`config.mk`:
```
export PLATFORM = ihp-sg13g2
export DESIGN_NAME = load_store_unit
export DESIGN_NICKNAME = d
export VERILOG_FILES = /design/src/rtl/lsu_pkg.sv /design/src/rtl/lsu_align.sv /design/src/rtl/load_store_unit.sv
export SDC_FILE = /design/constraint.sdc
export NUM_CORES = 1
export LEC_CHECK = 0
export BUFFER_PORTS_ARGS = -buffer_cell sg13g2_buf_2
export CAP_MARGIN = 30
export CORE_MARGIN = 25
export CORE_UTILIZATION = 53
export CTS_CLUSTER_SIZE = 8
export DETAILED_ROUTE_END_ITERATION = 10
export PLACE_DENSITY = 0.83
export REMOVE_ABC_BUFFERS = 1
export SKIP_LAST_GASP = 1
export SLEW_MARGIN = 20
export SYNTH_ARGS = -nofsm -noshare
export SYNTH_HDL_FRONTEND = slang
export SYNTH_SLANG_ARGS = --single-unit
```
`constraint.sdc`:
```
create_clock -name clk -period 1.28 [get_ports clk]
set_input_delay 0 -clock clk [delete_from_list [all_inputs] [get_ports clk]]
set_output_delay 0 -clock clk [all_outputs]
set_load 0.02 [all_outputs]
```
`src/rtl/lsu_pkg.sv`:
```
// Shared encodings for the load/store unit: funct3 access codes, FSM states
// and fault cause values.
package lsu_pkg;

    localparam logic [2:0] F3_B  = 3'b000;
    localparam logic [2:0] F3_H  = 3'b001;
    localparam logic [2:0] F3_W  = 3'b010;
    localparam logic [2:0] F3_BU = 3'b100;
    localparam logic [2:0] F3_HU = 3'b101;

    typedef enum logic [1:0] {
        S_IDLE,
        S_WAIT,
        S_DONE
    } lsu_state_t;

    typedef enum logic [1:0] {
        CAUSE_NONE       = 2'd0,
        CAUSE_MISALIGNED = 2'd1,
        CAUSE_ILLEGAL    = 2'd2,
        CAUSE_TIMEOUT    = 2'd3
    } fault_cause_t;

endpackage

```
`src/rtl/lsu_align.sv`:
```
// Combinational byte-lane logic: store lane replication and byte enables,
// load extraction with sign/zero extension, and access legality.
module lsu_align
    import lsu_pkg::*;
(
    input  logic        is_write,
    input  logic [2:0]  funct3,
    input  logic [1:0]  lane,
    input  logic [31:0] store_data,
    input  logic [2:0]  ld_funct3,
    input  logic [1:0]  ld_lane,
    input  logic [31:0] bus_rdata,
    output logic [3:0]  be,
    output logic [31:0] wdata,
    output logic [31:0] load_ext,
    output logic        illegal,
    output logic        misaligned
);

    logic [31:0] shifted;
    logic [7:0]  ld_byte;
    logic [15:0] ld_half;

    always_comb begin
        be         = '0;
        wdata      = store_data;
        illegal    = 1'b0;
        misaligned = 1'b0;
        if (is_write) begin
            case (funct3)
                F3_B: begin
                    be    = 4'b0001 << lane;
                    wdata = {4{store_data[7:0]}};
                end
                F3_H: begin
                    be    = lane[1] ? 4'b1100 : 4'b0011;
                    wdata = {2{store_data[15:0]}};
                end
                F3_W:    be = '1;
                default: illegal = 1'b1;
            endcase
        end else begin
            case (funct3)
                F3_B, F3_BU, F3_H, F3_HU, F3_W: illegal = 1'b0;
                default:                        illegal = 1'b1;
            endcase
        end
        // funct3[1:0] encodes the access size for every legal code
        if (funct3[1:0] == 2'b01 && lane[0])
            misaligned = 1'b1;
        if (funct3[1:0] == 2'b10 && lane != 2'b00)
            misaligned = 1'b1;
    end

    always_comb begin
        shifted  = bus_rdata >> {ld_lane, 3'b000};
        ld_byte  = shifted[7:0];
        ld_half  = ld_lane[1] ? bus_rdata[31:16] : bus_rdata[15:0];
        case (ld_funct3)
            F3_B:    load_ext = {{24{ld_byte[7]}}, ld_byte};
            F3_BU:   load_ext = {24'd0, ld_byte};
            F3_H:    load_ext = {{16{ld_half[15]}}, ld_half};
            F3_HU:   load_ext = {16'd0, ld_half};
            default: load_ext = bus_rdata;
        endcase
    end

endmodule

```
`src/rtl/load_store_unit.sv`:
```
// Load/store unit: issues aligned bus transactions for core loads/stores,
// stalls the core until completion and reports faults in the DONE cycle.
module load_store_unit
    import lsu_pkg::*;
#(
    parameter int unsigned TIMEOUT = 255
) (
    input  logic        clk,
    input  logic        reset,
    input  logic        mem_read,
    input  logic        mem_write,
    input  logic [2:0]  funct3,
    input  logic [31:0] addr,
    input  logic [31:0] store_data,
    output logic [31:0] load_data,
    output logic        stall,
    output logic        fault,
    output logic [1:0]  fault_cause,
    output logic        bus_req,
    output logic        bus_we,
    output logic [31:0] bus_addr,
    output logic [31:0] bus_wdata,
    output logic [3:0]  bus_be,
    input  logic        bus_ack,
    input  logic [31:0] bus_rdata
);

    localparam logic [7:0] TO_LAST = 8'(TIMEOUT - 1);

    lsu_state_t  state;
    logic [7:0]  wait_cnt;
    logic [2:0]  ld_f3_q;
    logic [1:0]  ld_lane_q;
    logic        req;
    logic [3:0]  be_al;
    logic [31:0] wdata_al;
    logic [31:0] load_ext;
    logic        illegal;
    logic        misaligned;

    assign req   = mem_read | mem_write;
    assign stall = req && (state != S_DONE);

    // mem_write alone selects the direction, so a read+write request is a write
    lsu_align u_align (
        .is_write   (mem_write),
        .funct3     (funct3),
        .lane       (addr[1:0]),
        .store_data (store_data),
        .ld_funct3  (ld_f3_q),
        .ld_lane    (ld_lane_q),
        .bus_rdata  (bus_rdata),
        .be         (be_al),
        .wdata      (wdata_al),
        .load_ext   (load_ext),
        .illegal    (illegal),
        .misaligned (misaligned)
    );

    always_ff @(posedge clk) begin
        if (reset) begin
            state       <= S_IDLE;
            wait_cnt    <= '0;
            ld_f3_q     <= '0;
            ld_lane_q   <= '0;
            load_data   <= '0;
            fault       <= 1'b0;
            fault_cause <= CAUSE_NONE;
            bus_req     <= 1'b0;
            bus_we      <= 1'b0;
            bus_addr    <= '0;
            bus_wdata   <= '0;
            bus_be      <= '0;
        end else begin
            case (state)
                S_IDLE: begin
                    if (req) begin
                        if (illegal) begin
                            fault       <= 1'b1;
                            fault_cause <= CAUSE_ILLEGAL;
                            state       <= S_DONE;
                        end else if (misaligned) begin
                            fault       <= 1'b1;
                            fault_cause <= CAUSE_MISALIGNED;
                            state       <= S_DONE;
                        end else begin
                            bus_req   <= 1'b1;
                            bus_we    <= mem_write;
                            bus_addr  <= {addr[31:2], 2'b00};
                            bus_wdata <= wdata_al;
                            bus_be    <= mem_write ? be_al : 4'b0000;
                            ld_f3_q   <= funct3;
                            ld_lane_q <= addr[1:0];
                            wait_cnt  <= '0;
                            state     <= S_WAIT;
                        end
                    end
                end
                S_WAIT: begin
                    if (bus_ack) begin
                        bus_req <= 1'b0;
                        if (!bus_we)
                            load_data <= load_ext;
                        state <= S_DONE;
                    end else if (wait_cnt == TO_LAST) begin
                        bus_req     <= 1'b0;
                        load_data   <= '0;
                        fault       <= 1'b1;
                        fault_cause <= CAUSE_TIMEOUT;
                        state       <= S_DONE;
                    end else begin
                        wait_cnt <= wait_cnt + 8'd1;
                    end
                end
                S_DONE: begin
                    fault       <= 1'b0;
                    fault_cause <= CAUSE_NONE;
                    state       <= S_IDLE;
                end
                default: state <= S_IDLE;
            endcase
        end
    end

endmodule

```
-- Yosys cells after proc, flatten, opt, wreduce, memory -nomap -nowiden
Cells that the tools add are included.
- bits in registers: 118
- bits of input ports: 104
- output and inout port bits: 106
- word-level logic and storage cells: 103
- $add $sub $neg: 1
- equal/unequal tests: 22
- shift operators: 2
- multiplexer cells: 45
- bitwise logic cells: 3
- reductions and logical operators: 18
- operators by type and width (operator ; number):
    2-to-1 mux 32 bit ; 4
    one-hot mux 32 bit (4 select lines) ; 1
    one-hot mux 32 bit (2 select lines) ; 1
    2-to-1 mux 8 bit ; 5
    >> shifter 32 x 5 -> 8 bit ; 1
    2-to-1 mux 2 bit ; 10
    2-to-1 mux 16 bit ; 1
    inequality test 2 bit (second input constant) ; 8
    one-hot mux 8 bit (2 select lines) ; 1
    2-to-1 mux 1 bit ; 15
    == test 3 bit (second input constant) ; 4
    one-hot mux 4 bit (3 select lines) ; 1
    AND reduction 5 bit ; 2
    adder 8 x 1 -> 8 bit (second input constant) ; 1
    == test 8 bit (second input constant) ; 1
    2-to-1 mux 4 bit ; 2
    == test 3 x 1 -> 1 bit (second input constant) ; 2
    zero test 3 bit ; 2
    inequality test 3 bit (second input constant) ; 2
    one-hot mux 2 bit (3 select lines) ; 1
    AND reduction 6 bit ; 1
    nonzero test 2 bit ; 3
    OR reduction 5 bit ; 1
    == test 2 x 1 -> 1 bit (second input constant) ; 2
    15 further kinds ; 19

-- Logic depth before layout (Yosys ltp)
Gate-level depths: netlist of the first run.
- depth after elaboration: 8
- mapped depth: 10
- mapped depth without buffers: 5

-- Hierarchy
Synthesis of the first run repeated with hierarchy kept, for this count alone.
- cells, all modules: 756
- area, all modules: 11842.7 µm²
- by module, submodules not included (module ; instances ; cells each ; area each (µm²) ; sequential area each (µm²)):
    load_store_unit ; 1 ; 548 ; 9611.3 ; 5780.7
    lsu_align ; 1 ; 208 ; 2231.4 ; 0.0

-- Least setup slack after synthesis of the first run
OpenSTA, ideal clock, no wires.
- path type: register to register
- start: register wait_cnt[4]
- end: register wait_cnt[0]
- library setup time: 123 ps
- arrival: 1007 ps
- data required time: 1157 ps
- slack: 150 ps
- cell stages (with the launch flop): 7
- path buffers: 1
- period minus slack after synthesis: 1130 ps
- cell sequence: dfrbpq_1 -> nand4_1 -> or3_1 -> a22oi_1 -> buf_8 -> mux2_1 -> nor2b_2
- cells in the longest elaborated chain, start to end: 3
- ends and longest elaborated chain (item ; line ; RTL):
    start, declared ; load_store_unit.sv:31 ; logic [7:0] wait_cnt;
    start signal, assigned ; load_store_unit.sv:112 ; wait_cnt <= wait_cnt + 8'd1;
    == test 8 bit ; load_store_unit.sv:105 ; end else if (wait_cnt == TO_LAST) begin
    inequality test 2 bit (no line) ; n/a ;
    AND reduction 6 bit (no line) ; n/a ;
Every way passes these cells.
A chain may end at the register's enable or synchronous reset.

-- Worst setup path in the final report of the first run
- start: input port funct3[2]
- end: register bus_wdata[21]
- cells in the longest elaborated chain, start to end: 6
- elaborated cells on any way between the ends: 14
- classes of those cells: 4 x eq/ne; 5 x mux; 1 x bitwise; 4 x reduce/logical
- ends and longest elaborated chain (item ; line ; RTL):
    start, declared ; load_store_unit.sv:12 ; input logic [2:0] funct3,
    == test 3 bit, or another cell as far along ; lsu_align.sv:43 ; case (funct3)
    OR reduction 5 bit or OR reduction 3 bit (tied branches) ; n/a ;
    2-to-1 mux 1 bit (on tied branches) ; lsu_align.sv:43, lsu_align.sv:30 ;
    2-to-1 mux 1 bit ; lsu_align.sv:29 ; if (is_write) begin
    NOT 1 bit (no line) ; n/a ;
    AND reduction 4 bit (no line) ; n/a ;
    end signal, assigned ; load_store_unit.sv:90 ; bus_wdata <= wdata_al;
    end, declared ; load_store_unit.sv:22 ; output logic [31:0] bus_wdata,
Parallel ways exist; a longest one is shown, timed or not.

==> results.json, run 1 <==
{
  "dpl_worst_slack_ns": -0.0187,
  "cts-root-buf": "buf_8",
  "ys_warn_count": 1,
  "place.gp.congestion": 0.584,
  "grt_remaining_overflow": 0,
  "cts.htree.levels": 5,
  "insertion_delay_ns": 0.36,
  "antenna_found_initial": 0,
  "final_core_util": 0.857,
  "p_comb_frac": 0.110,
  "synth_ff_type": "dfrbpq_1",
  "fillCellCount": 612,
  "synth-xor-area-share": 0,
  "fp.dieW_um": 195,
  "cts.clk_slew.worst_paths_ns": 0.03,
  "first_pass_iters": 5,
  "syn_to_final_growth_pct": 55.5,
  "drtIter0Drc": 728,
  "clock_path_buffers": 3,
  "hpwl_mm": 22.7,
  "fin_area_um2": 17300,
  "maxSlewHeadroom": 0.873,
  "wirelength_mm": 37.6,
  "critPathKind": "input port to register",
  "finalHoldViolCount": 0,
  "die_area_um2": 38000,
  "drc_errors": 0,
  "synth.yosys.seq_area_share": 0.519,
  "dr.max_layer_used": "Metal5",
  "p_sw_frac": 0.201,
  "clock_skew_ns": 0.0120,
  "drt-metal2-wl_mm": 19.6,
  "synthMuxAreaShare": 0.0344,
  "leakage_uw": 0.362,
  "fmax_ghz": 0.798,
  "p_sw_uw": 2410,
  "tapCellCount": 0,
  "routed-via-count": 7343,
  "synth_top_area_frac": 0.519,
  "critPathArrivalTime_ns": 1.46,
  "cap_violations": 0,
  "ios": 210,
  "start_util": 0.551,
  "tightestPinTransition_ns": 0.319,
  "wl_per_cell_um": 31.0,
  "core_area_um2": 20200,
  "required_ns": 1.48,
  "dr_wl_metal4_mm": 2.96,
  "grt_pass1_vias": 7026,
  "synth_common_cells": "nand2_1 (137), dfrbpq_1 (118), a21oi_1 (94)",
  "die_h_um": 195,
  "ant_nets": 0,
  "seq_power_share": 0.444,
  "fanout_violations": 1,
  "drv_slew": 0,
  "min_period_ns": 1.25,
  "cp-end-kind": "register",
  "synth_area_leaders": "dfrbpq_1 (52%), nand2_1 (8.9%), a21oi_1 (7.7%), nor2_1 (4.3%), o21ai_1 (3.3%)",
  "synth-seq-cells": 118,
  "synthSimpleGateAreaFrac": 0.221,
  "outcome": "finished, violations left",
  "setup.worst_path.start_class": "input port",
  "syn-cell-area_um2": 11100,
  "cts.sinks": 118,
  "violations": "max-fanout violations",
  "worst_slack_ns": 0.0263,
  "rsz0062_at_grt": "true",
  "final_nets": 1310,
  "p_int_uw": 9560,
  "grt_pass1_wl_mm": 53.8,
  "dr_wl_metal3_mm": 14.9,
  "placed_area_um2": 13900,
  "finalSetupViolCount": 0,
  "syn_area_per_cell_um2": 16.2,
  "cts_made_buffers": 49,
  "vias_per_cell": 6.05,
  "grt_start_max_net_pins": 17,
  "synth_comb_area_leader": "simple AND/OR/NAND/NOR gates",
  "n_antenna_cell": 0,
  "rows": 37,
  "synthCells": 688,
  "cts_tree": "done",
  "yosysTopAreaCell": "dfrbpq_1",
  "track_usage": 0.125,
  "drive_above_1_share": 0.250,
  "min_path_type": "input port to register",
  "pwr-share-clk": 0.446,
  "synth_most_common_cell": "nand2_1",
  "ys_types": 35,
  "critical_path_peak_fanout": 8,
  "period_share": 0.979,
  "power_density_nw_per_um2": 691,
  "port_buffers": 207,
  "irDropWorstVdd_mv": 13.3,
  "synth_compound_area_frac": 0.155
}
==> cells by family after synthesis <==
group	after synthesis
muxes	20
and+or+nand+nor	293
DFF	118
AOI/OAI and AO/OA	177
other	2
buffers and inverters	78
==> state kept, by name, summed over array words and instances, names as in the netlist <==
name         cells
bus_wdata       32
load_data       32
bus_addr        30
wait_cnt         8
bus_be           4
ld_f3_q          3
fault_cause      2
ld_lane_q        2
state            2
bus_req          1
bus_we           1
fault            1
==> worst paths after layout <==
check / start / endpoint / slack, ns / cells after the start
min reg2reg: load_data[2] / load_data[2] / 0.29 / 2
max reg2reg: state[0] / bus_wdata[6] / 0.03 / 8
max: funct3[2] / bus_wdata[21] / 0.03 / 8
min: addr[16] / bus_addr[16] / 0.19 / 4
==> timing repair <==
| item | 4_1_cts | 5_1_grt |
|---|---|---|
| setup buffers | 3 | 13 |
| endpoints found under the setup margin | 5 | 94 |
| endpoints found under the hold margin | 106 | 0 |
| hold buffers | 103 | 0 |
| pin swaps | 2 | 9 |
| resized for setup | 0 | 21 |
==> cell usage in the layout (no fill, tap or decap), types with 5 or more instances in the layout <==
master,instances
buf_2,226
nand2_1,137
tiehi,118
dfrbpq_1,117
dlygate4sd3_1,103
a21oi_1,92
buf_1,69
nor2_1,64
o21ai_1,41
buf_8,35
a22oi_1,29
inv_1,27
or3_1,24
mux2_1,19
buf_16,16
nor3_1,14
a221oi_1,11
nand2b_1,10
nand3_1,10
buf_4,10
and2_1,6
nor2b_1,5
==> power by group through the flow <==
stage	registers [µW]	clock network [µW]	logic, µW
5_1_grt	5320	5510	1400
6_report	5320	5340	1320
3_5_place_dp	5340	0	977
2_1_floorplan	5430	0	394
4_1_cts	5310	5250	1190
3_3_place_gp	5340	0	962
==> per-stage QoR <==
| step | hold WS [ns] | setup TNS, ns | instances | power, µW |
|---|---|---|---|---|
| final | 0.190 | 0 | 1214 | 12000 |
| after global routing | 0.178 | -1.24 | 1214 | 12200 |
| after CTS | 0.167 | 0 | 1201 | 11700 |
| after detailed placement | 0.174 | -0.0359 | 1036 | 6320 |
| after global placement | 0.170 | 0 | 1036 | 6300 |
| after floorplan | 0.0504 | -33.47 | 745 | 5820 |
==> routing by layer <==
| layer | vias to the layer above | global-route usage |
|---|---|---|
| Metal3 | 457 | 0.173 |
| Metal5 | - | 0 |
| Metal4 | 8 | 0.0102 |
| Metal2 | 3506 | 0.336 |
| Metal1 | 3372 | - |
==> worst max-delay path, cell delays in order <==
cell and delay (ns):
dlygate4sd3_1 0.36, buf_2 0.11, nand2b_1 0.15, nand2b_1 0.28, buf_2 0.21, mux2_1 0.16
nor2_1 0.04, nor3_1 0.14
==> cell type report <==
type / count / area [µm²] / share of cell area
Sequential cell: 118 / 5780 / 0.334
Multi-Input combinational cell: 490 / 4590 / 0.265
Timing Repair Buffer: 410 / 4430 / 0.256
Clock buffer: 49 / 1500 / 0.0869
Tie cell: 120 / 871 / 0.0503
Inverter: 17 / 92.5 / 0.00534
Clock inverter: 10 / 54.4 / 0.00314
Power figures use the tool's default switching activity.
==> inputs of run 2 (changes only) <==
--- a/config.mk
+++ b/config.mk
@@ -5,6 +5,7 @@
 export SDC_FILE = /design/constraint.sdc
 export NUM_CORES = 1
 export LEC_CHECK = 0
+export ABC_AREA = 1
 export BUFFER_PORTS_ARGS = -buffer_cell sg13g2_buf_2
 export CAP_MARGIN = 30
 export CORE_MARGIN = 25
@@ -12,6 +13,7 @@
 export CTS_CLUSTER_SIZE = 8
 export DETAILED_ROUTE_END_ITERATION = 10
 export PLACE_DENSITY = 0.83
+export RECOVER_POWER = 50
 export REMOVE_ABC_BUFFERS = 1
 export SKIP_LAST_GASP = 1
 export SLEW_MARGIN = 20
==> run 2 against run 1 <==
The run still ends with max-fanout violations unresolved. Final cell count grew 6.3%. Critical endpoint is now bus_addr[22]. Flip-flop and latch count stayed put. Utilization decreased by 2.3 points. Largest power group is now sequential cells. Design area up 0.93%. Critical path depth rose by 3. Highest routed layer unchanged. Count of clock-buffer cells in the layout unchanged. Via count is 6.7% higher. Synthesized cell count increased by 11%. Global-route usage is 1.3 points higher. Combinational power up 30%. Synthesized area is 2.2% higher. Critical path type unchanged.
==> results.json, run 2 <==
{
  "outcome": "finished, violations left",
  "violations": "max-fanout violations",
  "wl_per_cell_um": 31.4,
  "cts_made_buffers": 49,
  "rsz0062_at_grt": "true",
  "syn_area_per_cell_um2": 15.0,
  "slowest_delay_ns": 0.36,
  "syn-cell-area_um2": 11400,
  "fmax_ghz": 0.837,
  "required_ns": 1.52,
  "yosysTopAreaCell": "dfrbpq_1",
  "largestRegisters": "bus_wdata: 32 flops, load_data: 32 flops, bus_addr: 30 flops",
  "track_usage": 0.138,
  "slowest_stage": "dlygate4sd3_1",
  "start_util": 0.543,
  "cts-root-buf": "buf_8",
  "cts.clk_slew.worst_paths_ns": 0.02,
  "synth-seq-cells": 118,
  "min_path_type": "input port to register",
  "fin_area_um2": 17500,
  "placed_area_um2": 14200,
  "core_area_um2": 21000,
  "wirelength_mm": 40.5,
  "hpwl_mm": 23.6,
  "fanout_violations": 1,
  "cap_violations": 0,
  "grt_remaining_overflow": 0,
  "irDropWorstVdd_mv": 12.2,
  "leakage_uw": 0.383,
  "synth_ff_type": "dfrbpq_1",
  "cp-end-kind": "register",
  "ys_warn_count": 1,
  "cts.htree.levels": 5,
  "setup_tns_ns": 0,
  "power_density_nw_per_um2": 715,
  "ant_nets": 0,
  "critPathArrivalTime_ns": 1.43,
  "grt_pass1_wl_mm": 59.0,
  "tapCellCount": 0,
  "fp.dieW_um": 197,
  "layout_common_cells": "buf_1 (171), nand2_1 (158), a21oi_1 (130)",
  "period_share": 0.934,
  "ys_types": 26,
  "synth_most_common_cell": "nand2_1",
  "die_area_um2": 38600,
  "insertion_delay_ns": 0.37,
  "min_period_ns": 1.20,
  "grt_start_max_net_pins": 17,
  "crit_chain": "dlygate4sd3_1 -> buf_2 -> inv_1 -> nand2_1 -> nand2_1 -> nand4_1 -> buf_8 -> buf_2 -> buf_1 -> o21ai_1 -> a21oi_1",
  "grt_pass1_vias": 7443,
  "routed-via-count": 7835,
  "drtIter0Drc": 829,
  "antenna_found_initial": 0,
  "clock_path_buffers": 3,
  "cts_tree": "done",
  "vias_per_cell": 6.07,
  "synth_top_area_frac": 0.508,
  "synth_area_leaders": "dfrbpq_1 (51%), a21oi_1 (10%), nand2_1 (10%), o21ai_1 (7.0%), inv_1 (3.4%)",
  "critical_path_peak_fanout": 7,
  "critPathKind": "input port to register",
  "setup.worst_path.start_class": "input port",
  "ios": 210,
  "final_nets": 1387,
  "n_antenna_cell": 0,
  "syn_to_final_growth_pct": 53.5,
  "synth_common_cells": "nand2_1 (158), a21oi_1 (131), dfrbpq_1 (118)",
  "maxSlewHeadroom": 0.863,
  "place.gp.congestion": 0.583,
  "crit_buf_inv": 6,
  "cts.sinks": 118,
  "finalHoldViolCount": 0,
  "finalSetupViolCount": 0,
  "rows": 38,
  "layout_commonest_cell": "buf_1",
  "first_pass_iters": 7,
  "tightestPinTransition_ns": 0.342,
  "drv_slew": 0,
  "port_buffers": 207,
  "drc_errors": 0,
  "critPathTopFamily": "buffers and inverters",
  "drive_above_1_share": 0.151,
  "synthCells": 761,
  "die_h_um": 197,
  "synth.yosys.seq_area_share": 0.508,
  "clock_skew_ns": 0.0126
}
## run 2: changes by cell type after synthesis, moves of 8 or more
cell and change:
a221oi_1 -11, nor3_1 -12, or3_1 -24, inv_1 +54, nor2_1 -47, mux2_1 -10
nand3_1 +28, nand2_1 +21, o21ai_1 +47, nor2b_1 +8, a21oi_1 +37
## run 2: worst paths after layout
| path | from | endpoint | slack [ns] | cells after the start |
|---|---|---|---|---|
| hold reg to reg | bus_addr[19] | bus_addr[19] | 0.28 | 2 |
| hold / removal | mem_write | bus_we | 0.02 | 5 |
| setup / recovery | addr[0] | bus_addr[22] | 0.08 | 11 |
| setup reg to reg | ld_lane_q[0] | load_data[24] | 0.09 | 9 |
## run 2: per-layer routing
metal / global-route usage / routed length, µm / vias to the layer above
Metal5: 0 / 84 / -
Metal4: 0.0320 / 5120 / 18
Metal3: 0.180 / 15400 / 616
Metal1: - / - / 3559
Metal2: 0.363 / 19900 / 3642
## run 2: through the flow
stage	power (µW)	util	setup slack (ns)	instances	hold slack (ns)
floorplan	6250	-	-2.68	818	0.0527
global placement	6840	0.676	0.124	1116	0.202
detailed placement	6880	0.676	0.0467	1116	0.202
CTS	12300	0.840	0.0355	1289	0.00350
global route	12800	0.834	-0.00619	1291	0.0373
finish	12500	0.834	0.0846	1291	0.0231
## run 2: worst min-delay path: stages
cell,delay [ns]
buf_2,0.08
inv_1,0.07
nor2_1,0.11
a21oi_1,0.06
nor2_1,0.03
## run 2: kinds of logic (layout without fill, tap and decap cells)
family / count (synthesis) / after routing / synth area share
XOR/XNOR: 1 / 1 / 0.00128
other: 2 / 120 / 0.00128
AO/OA/AOI/OAI: 249 / 249 / 0.205
AND/OR/NAND/NOR: 248 / 248 / 0.173
multiplexers: 9 / 9 / 0.0143
flip-flops: 118 / 118 / 0.508
buffers and inverters: 134 / 546 / 0.0977
## run 2: power breakdown
| group | switching [µW] | internal (µW) |
|---|---|---|
| logic | 1020 | 694 |
| clock network | 1580 | 3720 |
| registers | 121 | 5360 |
## run 2: repair_timing
item / CTS / global route
resized for setup: 0 / 16
hold buffers: 114 / 0
setup endpoints to repair: 0 / 53
setup buffers: 0 / 2
hold endpoints to repair: 103 / 0
## run 2: cell type report
cell class / instances / area (µm²)
inverters: 73 / 408
flip-flops and latches: 118 / 5780
repair buffers: 414 / 4370
clock inverters: 10 / 54.4
fillers: 749 / 3480
multi-input cells: 507 / 4490
clock buffers: 49 / 1500
tie cells: 120 / 871
==> inputs of run 3 (changes only) <==
--- a/config.mk
+++ b/config.mk
@@ -5,14 +5,14 @@
 export SDC_FILE = /design/constraint.sdc
 export NUM_CORES = 1
 export LEC_CHECK = 0
-export ABC_AREA = 1
 export BUFFER_PORTS_ARGS = -buffer_cell sg13g2_buf_2
 export CAP_MARGIN = 30
 export CORE_MARGIN = 25
-export CORE_UTILIZATION = 53
+export CORE_UTILIZATION = 54
+export CTS_BUF_LIST = sg13g2_buf_4
 export CTS_CLUSTER_SIZE = 8
 export DETAILED_ROUTE_END_ITERATION = 10
-export PLACE_DENSITY = 0.83
+export PLACE_DENSITY = 0.84
 export RECOVER_POWER = 50
 export REMOVE_ABC_BUFFERS = 1
 export SKIP_LAST_GASP = 1
==> run 3 against run 2 <==
Final cell count shrank 5.7%. Die area decreased by 3.0%. Clock power down 52%. Count of clock-buffer cells in the layout did not move. The flow still finishes with violations (max-fanout violations). Maximum frequency shrank 6.0%. Largest power group unchanged. Critical path type unchanged. Highest routed layer unchanged. Sequential share of layout area up 2.3 points.
==> results.json, run 3 (same netlist as run 1, synthesis figures left out) <==
{
  "p_sw_frac": 0.209,
  "vias_per_cell": 5.88,
  "die_h_um": 194,
  "insertion_delay_ns": 0.39,
  "fmax_ghz": 0.786,
  "cts.clk_slew.worst_paths_ns": 0.05,
  "drtIter0Drc": 725,
  "worstReg2RegEnd": "bus_wdata[24]",
  "ant_nets": 0,
  "crit_buf_inv": 4,
  "power_density_nw_per_um2": 557,
  "drv_slew": 0,
  "final_nets": 1313,
  "cts.sinks": 118,
  "start_util": 0.557,
  "layout_common_cells": "buf_1 (183), nand2_1 (137), dfrbpq_1 (118), tiehi (118), buf_2 (116)",
  "violations": "max-fanout violations",
  "fillCellCount": 772,
  "wirelength_mm": 35.9,
  "fin_area_um2": 16300,
  "outcome": "finished, violations left",
  "tapCellCount": 0,
  "track_usage": 0.126,
  "irDropWorstVdd_mv": 6.94,
  "fanout_violations": 1,
  "drc_errors": 0,
  "grt_start_max_net_pins": 17,
  "placed_area_um2": 13900,
  "layout_commonest_cell": "buf_1",
  "finalNonFillerCells": 1217,
  "drive_above_1_share": 0.158,
  "clock_skew_ns": 0.0161,
  "cts_made_buffers": 49,
  "pwr-share-clk": 0.281,
  "critPathKind": "input port to register",
  "critical_path_peak_fanout": 8,
  "grt_pass1_wl_mm": 52.5,
  "p_int_uw": 7190,
  "min_period_ns": 1.27,
  "wl_per_cell_um": 29.5,
  "setup.worst_path.start_class": "input port",
  "grt_pass1_vias": 6893,
  "p_sw_uw": 1900,
  "rr_worst_depth": 7,
  "critPathTopFamily": "buffers and inverters",
  "slowest_delay_ns": 0.39,
  "maxSlewHeadroom": 0.848,
  "rows": 37,
  "fp.dieW_um": 194,
  "cts_tree": "done",
  "port_buffers": 207,
  "place_inst": 1042,
  "hold_start": "addr[19]",
  "r2r_start": "state[1]",
  "hpwl_mm": 22.6,
  "place.gp.congestion": 0.582,
  "min_path_type": "input port to register",
  "tightestPinTransition_ns": 0.381,
  "rrSetupSlack_ns": 0.04,
  "finalHoldViolCount": 0,
  "power_uw": 9100,
  "routed-via-count": 7161,
  "cp-end-kind": "register",
  "grt_remaining_overflow": 0,
  "finalSetupViolCount": 0,
  "clock_path_buffers": 3,
  "period_share": 0.994,
  "leakage_uw": 0.354,
  "critPathArrivalTime_ns": 1.51,
  "antenna_found_initial": 0,
  "slowest_stage": "dlygate4sd3_1",
  "syn_to_final_growth_pct": 46.8,
  "cts-root-buf": "buf_4",
  "n_antenna_cell": 0,
  "crit_chain": "dlygate4sd3_1 -> buf_2 -> a221oi_1 -> or2_2 -> nand2_2 -> buf_8 -> buf_2 -> or3_1 -> a21oi_1",
  "p_comb_frac": 0.138,
  "crit_path_frequent_cell": "buf_2",
  "die_area_um2": 37500,
  "largestRegisters": "bus_wdata: 32 flops, load_data: 32 flops, bus_addr: 30 flops",
  "hold_path_end": "bus_addr[19]",
  "cts.htree.levels": 5,
  "rsz0062_at_grt": "true",
  "cap_violations": 0,
  "ios": 210,
  "first_pass_iters": 5,
  "core_area_um2": 20000,
  "required_ns": 1.52,
  "seq_power_share": 0.582,
  "worstHoldPathCells": 4
}
-- run 3: changes by cell type in the layout (fill, tap and decap cells not counted), sizes merged, moves of 24 or more --
cell | before | now
inv | 83 | 27
nand2 | 163 | 139
a21oi | 136 | 94
nor2 | 19 | 67
nand3 | 38 | 10
o21ai | 88 | 41
or3 | 0 | 24
-- run 3: layout make-up --
type / instances / area [µm²] / area share
Sequential cell: 118 / 5780 / 0.354
Multi-Input combinational cell: 490 / 4590 / 0.281
Timing Repair Buffer: 413 / 4240 / 0.259
Tie cell: 120 / 871 / 0.0533
Clock buffer: 49 / 711 / 0.0435
Inverter: 17 / 92.5 / 0.00566
Clock inverter: 10 / 54.4 / 0.00333
-- run 3: power by group through the flow --
| stage | logic [µW] | clock network (µW) | registers [µW] |
|---|---|---|---|
| global placement | 964 | 0 | 5330 |
| CTS | 1190 | 2480 | 5290 |
| detailed placement | 982 | 0 | 5340 |
| global route | 1350 | 2730 | 5300 |
| finish | 1250 | 2550 | 5290 |
| floorplan | 394 | 0 | 5430 |
-- run 3: timing repair --
action                                  in CTS  in global routing
pin swaps                                    3                  5
gates resized for setup                      0                 16
endpoints found under the hold margin      106                  0
hold buffers                               103                  0
setup buffers                                2                 11
endpoints found under the setup margin      19                 96
-- run 3: worst register-to-register path: stages, from the launching register on --
cell	delay, ns
dfrbpq_1	0.22
nor2_2	0.10
nor2b_2	0.16
nand2_2	0.10
buf_8	0.10
buf_2	0.13
or3_1	0.19
a21oi_1	0.11
-- run 3: how the worst max path moves through the flow --
stage / start / to / slack [ns] / cells after the start
after global placement: wait_cnt[5] / load_data[21] / 0.07 / 6
after CTS: wait_cnt[2] / wait_cnt[6] / 0.02 / 6
final: funct3[0] / bus_wdata[24] / 0.008 / 9
after detailed placement: wait_cnt[5] / wait_cnt[6] / 0.02 / 6
after global routing: state[1] / bus_addr[3] / -0.03 / 8
after floorplan: state[0] / bus_addr[10] / -0.52 / 5
-- run 3: through the flow --
stage          utilization  worst slack, ns  hold slack (ns)  TNS [ns]
6_report             0.817          0.00777            0.169         0
5_1_grt              0.817          -0.0301            0.141    -0.158
4_1_cts              0.818           0.0203            0.147         0
3_5_place_dp         0.695           0.0230            0.174         0
3_3_place_gp         0.695           0.0702            0.169         0
2_1_floorplan            -           -0.523           0.0504    -33.47
-- run 3: layer usage --
| metal | up-vias | wire, µm | track usage | part of all wire |
|---|---|---|---|---|
| Metal3 | 394 | 14800 | 0.185 | 0.41 |
| Metal2 | 3390 | 18700 | 0.333 | 0.52 |
| Metal1 | 3373 | - | - | - |
| Metal4 | 4 | 2400 | 0.00420 | 0.067 |
| Metal5 | - | 54 | 0 | 0.0015 |
